===== config.mk =====
export PLATFORM = ihp-sg13g2
export DESIGN_NAME = clk_ratio_meter
export DESIGN_NICKNAME = d
export VERILOG_FILES = /design/src/rtl/clk_meas_pkg.sv /design/src/rtl/clk_ratio_meter_sync_edge_det.sv /design/src/rtl/clk_ratio_meter.sv
export SDC_FILE = /design/constraint.sdc
export NUM_CORES = 1
export LEC_CHECK = 0
export BUFFER_PORTS_ARGS = -buffer_cell sg13g2_buf_2
export CAP_MARGIN = 30
export CORE_MARGIN = 20
export CORE_UTILIZATION = 45
export DETAILED_ROUTE_END_ITERATION = 16
export PLACE_DENSITY = 0.66
export SLEW_MARGIN = 5
export SYNTH_ARGS = -nofsm -noshare
export SYNTH_HDL_FRONTEND = slang
export SYNTH_SLANG_ARGS = --single-unit

===== constraint.sdc =====
create_clock -name i_ref_clk -period 1.9 [get_ports i_ref_clk]
set_input_delay 0.475 -clock i_ref_clk [delete_from_list [all_inputs] [get_ports i_ref_clk]]
set_output_delay 0.475 -clock i_ref_clk [all_outputs]
set_load 0.1 [all_outputs]

===== src/rtl/clk_meas_pkg.sv =====
// Shared constants for the divided-clock ratio meter: FSM encoding and parameter defaults.
package clk_meas_pkg;

    localparam logic [1:0] ST_IDLE    = 2'd0;
    localparam logic [1:0] ST_ARM     = 2'd1;
    localparam logic [1:0] ST_MEASURE = 2'd2;

    localparam int DEFAULT_MAX_RATIO = 1024;
    localparam int MIN_SYNC_STAGES   = 2;

endpackage


===== src/rtl/clk_ratio_meter_sync_edge_det.sv =====
// Multi-flop synchronizer for an asynchronous level with registered rise/fall strobes.
module sync_edge_det
    import clk_meas_pkg::*;
#(
    parameter int SYNC_STAGES = MIN_SYNC_STAGES
) (
    input  logic i_clk,
    input  logic i_rst_n,
    input  logic i_async,
    output logic o_sync,
    output logic o_rise,
    output logic o_fall
);

    logic [SYNC_STAGES-1:0] r_sync;
    logic                   r_sync_d;

    always_ff @(posedge i_clk or negedge i_rst_n) begin
        if (!i_rst_n) begin
            r_sync   <= '0;
            r_sync_d <= 1'b0;
        end else begin
            r_sync   <= {r_sync[SYNC_STAGES-2:0], i_async};
            r_sync_d <= r_sync[SYNC_STAGES-1];
        end
    end

    assign o_sync = r_sync[SYNC_STAGES-1];
    assign o_rise = o_sync & ~r_sync_d;
    assign o_fall = ~o_sync & r_sync_d;

endmodule


===== src/rtl/clk_ratio_meter.sv =====
// Recovers period, high time and stability of a divided clock in reference-clock cycles.
module clk_ratio_meter
    import clk_meas_pkg::*;
#(
    parameter int RATIO_WIDTH = 32,
    parameter int SYNC_STAGES = 2,
    parameter int MAX_RATIO   = DEFAULT_MAX_RATIO
) (
    input  logic                   i_ref_clk,
    input  logic                   i_rst_n,
    input  logic                   i_meas_en,
    input  logic                   i_div_clk,
    output logic [RATIO_WIDTH-1:0] o_ratio,
    output logic [RATIO_WIDTH-1:0] o_high,
    output logic                   o_valid,
    output logic                   o_lock,
    output logic                   o_timeout
);

    // Depths below the metastability minimum are raised rather than honoured.
    localparam int EFF_SYNC = (SYNC_STAGES < MIN_SYNC_STAGES) ? MIN_SYNC_STAGES : SYNC_STAGES;

    localparam logic [RATIO_WIDTH-1:0] CNT_ONE = RATIO_WIDTH'(1);
    localparam logic [RATIO_WIDTH-1:0] CNT_MAX = RATIO_WIDTH'(MAX_RATIO);
    localparam logic [RATIO_WIDTH-1:0] CNT_TMO = RATIO_WIDTH'(MAX_RATIO - 1);

    logic                   w_div_s;
    logic                   w_rise;
    logic                   w_fall;

    logic [1:0]             r_state;
    logic [1:0]             w_state_nxt;
    logic [RATIO_WIDTH-1:0] r_per_cnt;
    logic [RATIO_WIDTH-1:0] r_hi_cnt;
    logic                   r_prev_valid;

    logic [RATIO_WIDTH-1:0] r_ratio;
    logic [RATIO_WIDTH-1:0] r_high;
    logic                   r_valid;
    logic                   r_lock;
    logic                   r_timeout;

    logic                   w_active;
    logic                   w_timeout_hit;
    logic                   w_capture;
    logic                   w_high_cap;

    sync_edge_det #(
        .SYNC_STAGES (EFF_SYNC)
    ) u_sync_edge_det (
        .i_clk   (i_ref_clk),
        .i_rst_n (i_rst_n),
        .i_async (i_div_clk),
        .o_sync  (w_div_s),
        .o_rise  (w_rise),
        .o_fall  (w_fall)
    );

    assign w_active = (r_state == ST_ARM) || (r_state == ST_MEASURE);

    // The timeout fires as the period count would reach MAX_RATIO; a rise in that cycle is a capture.
    assign w_timeout_hit = w_active && i_meas_en && !w_rise && (r_per_cnt >= CNT_TMO);
    assign w_capture     = (r_state == ST_MEASURE) && i_meas_en && w_rise;
    assign w_high_cap    = (r_state == ST_MEASURE) && i_meas_en && w_fall;

    always_comb begin
        w_state_nxt = r_state;
        if (!i_meas_en) begin
            w_state_nxt = ST_IDLE;
        end else begin
            case (r_state)
                ST_IDLE:    w_state_nxt = ST_ARM;
                ST_ARM:     w_state_nxt = w_rise ? ST_MEASURE : ST_ARM;
                ST_MEASURE: w_state_nxt = w_timeout_hit ? ST_ARM : ST_MEASURE;
                default:    w_state_nxt = ST_IDLE;
            endcase
        end
    end

    always_ff @(posedge i_ref_clk or negedge i_rst_n) begin
        if (!i_rst_n) begin
            r_state <= ST_IDLE;
        end else begin
            r_state <= w_state_nxt;
        end
    end

    always_ff @(posedge i_ref_clk or negedge i_rst_n) begin
        if (!i_rst_n) begin
            r_per_cnt <= '0;
            r_hi_cnt  <= '0;
        end else if (r_state == ST_IDLE) begin
            r_per_cnt <= '0;
            r_hi_cnt  <= '0;
        end else begin
            if (w_rise) begin
                r_per_cnt <= CNT_ONE;
            end else if (w_timeout_hit) begin
                r_per_cnt <= '0;
            end else if (r_per_cnt < CNT_MAX) begin
                r_per_cnt <= r_per_cnt + CNT_ONE;
            end

            if (w_rise) begin
                r_hi_cnt <= CNT_ONE;
            end else if (w_div_s && (r_hi_cnt < CNT_MAX)) begin
                r_hi_cnt <= r_hi_cnt + CNT_ONE;
            end
        end
    end

    always_ff @(posedge i_ref_clk or negedge i_rst_n) begin
        if (!i_rst_n) begin
            r_ratio      <= '0;
            r_high       <= '0;
            r_valid      <= 1'b0;
            r_lock       <= 1'b0;
            r_timeout    <= 1'b0;
            r_prev_valid <= 1'b0;
        end else begin
            r_valid   <= w_capture;
            r_timeout <= w_timeout_hit;

            if (w_capture) begin
                r_ratio <= r_per_cnt;
            end
            if (w_high_cap) begin
                r_high <= r_hi_cnt;
            end

            // Lock compares against the previous capture, so it needs one capture since arming.
            if (!i_meas_en || w_timeout_hit) begin
                r_lock <= 1'b0;
            end else if (w_capture) begin
                r_lock <= (r_per_cnt == r_ratio) && r_prev_valid;
            end

            if (!i_meas_en || w_timeout_hit || (r_state == ST_IDLE)) begin
                r_prev_valid <= 1'b0;
            end else if (w_capture) begin
                r_prev_valid <= 1'b1;
            end
        end
    end

    assign o_ratio   = r_ratio;
    assign o_high    = r_high;
    assign o_valid   = r_valid;
    assign o_lock    = r_lock;
    assign o_timeout = r_timeout;

endmodule


==> results by group <==
Global routing
  • Initial antenna violation count: 0
  • Vias in the first global route: roughly 4,600
  • Largest net degree at the start of global routing: 17
  • First-pass GRT wire length: about 32 mm
  • Total gr overflow: 0
  • GRT Util Overall: 0.07036

Timing
  • Final Worst Setup Slack: around 0.35 ns
  • Max-fanout violation count: 1
  • Final setup fails: 0
  • Fmax: ~0.64 GHz
  • Worst hold slack: between 0.15 and 0.2 ns
  • Hold violation count in the final report: 0
  • Slew headroom: 0.8639
  • Final TNS setup: 0 ns
  • Least-Margin Pin Slew: 0.3414 ns
  • Min cycle time layout: 1.551 ns
  • Clock Skew: between 0.008 and 0.009 ns
  • Final-report max-slew violation count: 0
  • RSZ-0062 raised after global routing: false
  • Fin crit share: 0.8164

Routing
  • DR iter-0 viols: ~150
  • Via density: 6.404
  • Routed wire per std cell: 30.70 um
  • Routed Wire Length: about 21 mm
  • DR pass1 iterations: 4
  • # DRC: 0
  • Routed vias: approximately 4,300
  • ANT nets after route: 0

Floorplan
  • Die height: between 150 and 200 um
  • Total Die Area: 39,920 um^2
  • N_taps: 0
  • IO Count: 71
  • Cell row count: 41
  • Core area: ~25,000 um^2
  • Starting Density: 0.4653
  • Die Width: roughly 200 um

Place
  • Cells after DPL: roughly 600
  • PortBufs: 70
  • Post-DP Area: 11,970 um^2
  • GPL Wtd Cong: about 0.48
  • Post-DP HPWL: 15.04 mm
  • Dpl ws: between 0.3 and 0.4 ns

Synth
  • Synthesized area: between 10,000 and 15,000 um^2
  • Most common cell in the synthesized netlist: dfrbpq_1
  • Syn Nets: ~530
  • Synthesis Warnings: 1
  • Top_reg_cell synth: dfrbpq_1
  • Cell count after synthesis: roughly 520
  • Commonest cells in the synthesized netlist: 137 x dfrbpq_1, 63 x mux2_1, 36 x xnor2_1
  • Syn_area_per_cell: approximately 22 um^2
  • Cell taking the most area after synthesis: dfrbpq_1
  • Top-area cell type share of the netlist area: 0.5841
  • Top cells by area, synth: dfrbpq_1 58%, mux2_1 9.9%, xnor2_1 4.5%, buf_8 2.3%, and3_1 2.2%
  • Synthesized flop and latch total: around 140
  • Seq/Total Area, Yosys: 0.5841
  • Yosys cell types: 37

Critical path
  • R2R cell count: 6
  • CP Launch Type: flop
  • Critical Path RT: approximately 2.1 ns
  • Crit end category: flop
  • Worst r2r src: r_hi_cnt[26]
  • Cell breakdown of the critical path: nor4_1, nand4_1, nor4_2, buf_1, nand3_1, a21oi_1
  • CP arrival: 1.78 ns
  • Crit-path slowest cell: nor4_2
  • R2R setup slack: roughly 0.35 ns
  • R2R Path End: r_hi_cnt[5]
  • Setup CP Type: reg2reg
  • Critical-path maximum fanout: 8
  • CP peak stage delay: around 0.33 ns

CTS
  • CTS Hold Bufs: 0
  • H-tree depth: 5
  • Worst-path clk slew: around 0.03 ns
  • Skew-Pair Late Insertion Delay: approximately 0.36 ns
  • Clock Tree Buf Depth: 3
  • TritonCTS buffer count: roughly 50
  • CTS tree: built
  • Clk sinks: roughly 140
  • Cts repair resizes: 0
  • Clock tree root driver cell: buf_8
  • Post CTS Setup Buffer Count: 0

Cells and area
  • Layout area overhead: 17.68%
  • ANT cells: 0
  • Share of cells above drive strength 1: 0.2119
  • Final instance area: 13,520 um^2
  • FF+latch area: around 6700 um^2
  • # nets final: approximately 670
  • Fin cells: 670
  • Area of the multi-input gates: 3972 um^2
  • # fillers: 1,272

Worst hold path
  • HP Class: reg2reg
  • Hold Path End: u_sync_edge_det.r_sync[1]
  • Min-delay src: u_sync_edge_det.r_sync[0]
  • Worst Hold Path Cells: 0

Outcome
  • Status: finished with violations
  • Failing checks: fanout limit

Power and ir drop
  • Static Leak: around 800 nW
  • Max IR drop VDD: roughly 0.0054 V
  • Power Density: 566.1 nW/um^2

Job
  • Max-Cap Viols: 0
flip-flops by register name (all words and copies together) (netlist names):
name / flops
o_ratio: 32
r_state: 2
r_prev_valid: 1
o_lock: 1
o_timeout: 1
o_valid: 1
r_hi_cnt: 32
u_sync_edge_det.r_sync_d: 1
o_high: 32
u_sync_edge_det.r_sync: 2
r_per_cnt: 32
per-layer routing:
| layer | GRT usage | routed length (um) |
|---|---|---|
| Metal3 | 0.1141 | 9205 |
| Metal4 | 0.004366 | 601 |
| Metal2 | 0.1694 | 10760 |
| Metal5 | 0 | 0 |
area by class of cell:
class	instances	area share
multi-input combinational	312	0.2937
inverter	30	0.01208
clock buffer	49	0.1112
sequential	137	0.4963
timing repair buffer	133	0.08305
clock inverter	9	0.003623
power breakdown:
part           switching [mW]  internal [mW]
Clock                    1.03           2.50
Sequential             0.0154           3.93
Combinational           0.120         0.0469
how the worst max path moves through the flow:
stage | from | to | cells past startpoint | slack [ns]
2_1_floorplan | i_meas_en | r_per_cnt[12] | 7 | 0.57
3_3_place_gp | i_meas_en | r_per_cnt[14] | 7 | 0.41
3_5_place_dp | i_meas_en | r_per_cnt[8] | 7 | 0.37
4_1_cts | r_hi_cnt[26] | r_hi_cnt[5] | 6 | 0.35
5_1_grt | r_hi_cnt[24] | r_hi_cnt[5] | 6 | 0.21
6_report | r_hi_cnt[26] | r_hi_cnt[5] | 6 | 0.35
critical path: cells and delay by family, from the launching register on:
family | cells | cell delay [ns]
flops | 1 | 0.20
buf+inv | 1 | 0.22
simple gates | 4 | 0.89
compound gates | 1 | 0.10
cells in the final DEF, fill, tap and decap left out, drive strengths merged, types with 5 or more instances in the layout:
master  synthesis  layout
buf            43     182
o21ai          17      17
nor3           16      16
xor2            6       6
a221oi          8       8
nor4           17      17
nor2           10      10
nand4          17      17
dfrbpq        137     137
and3           20      20
a21oi          15      15
nand2           9       9
xnor2          36      36
nand3          22      22
and2           24      24
inv            30      39
and4            5       5
mux2           64      64
a21o           10      10
metrics by stage:
stage               utilization  total power [mW]
global placement         0.4846             4.141
finish                   0.5475             7.655
detailed placement       0.4846             4.147
floorplan                     -             4.077
global route             0.5475             7.847
CTS                      0.5475             7.681
logic make-up (layout without fill, tap and decap cells):
family	Yosys count	in the layout	synth area share
AND/OR/NAND/NOR	156	156	0.1445
flip-flops	137	137	0.5841
buffers and inverters	75	221	0.07027
multiplexers	64	64	0.1012
AO/OA/AOI/OAI	50	50	0.04690
XOR/XNOR	42	42	0.05306
(Power assumes the default switching activity.)
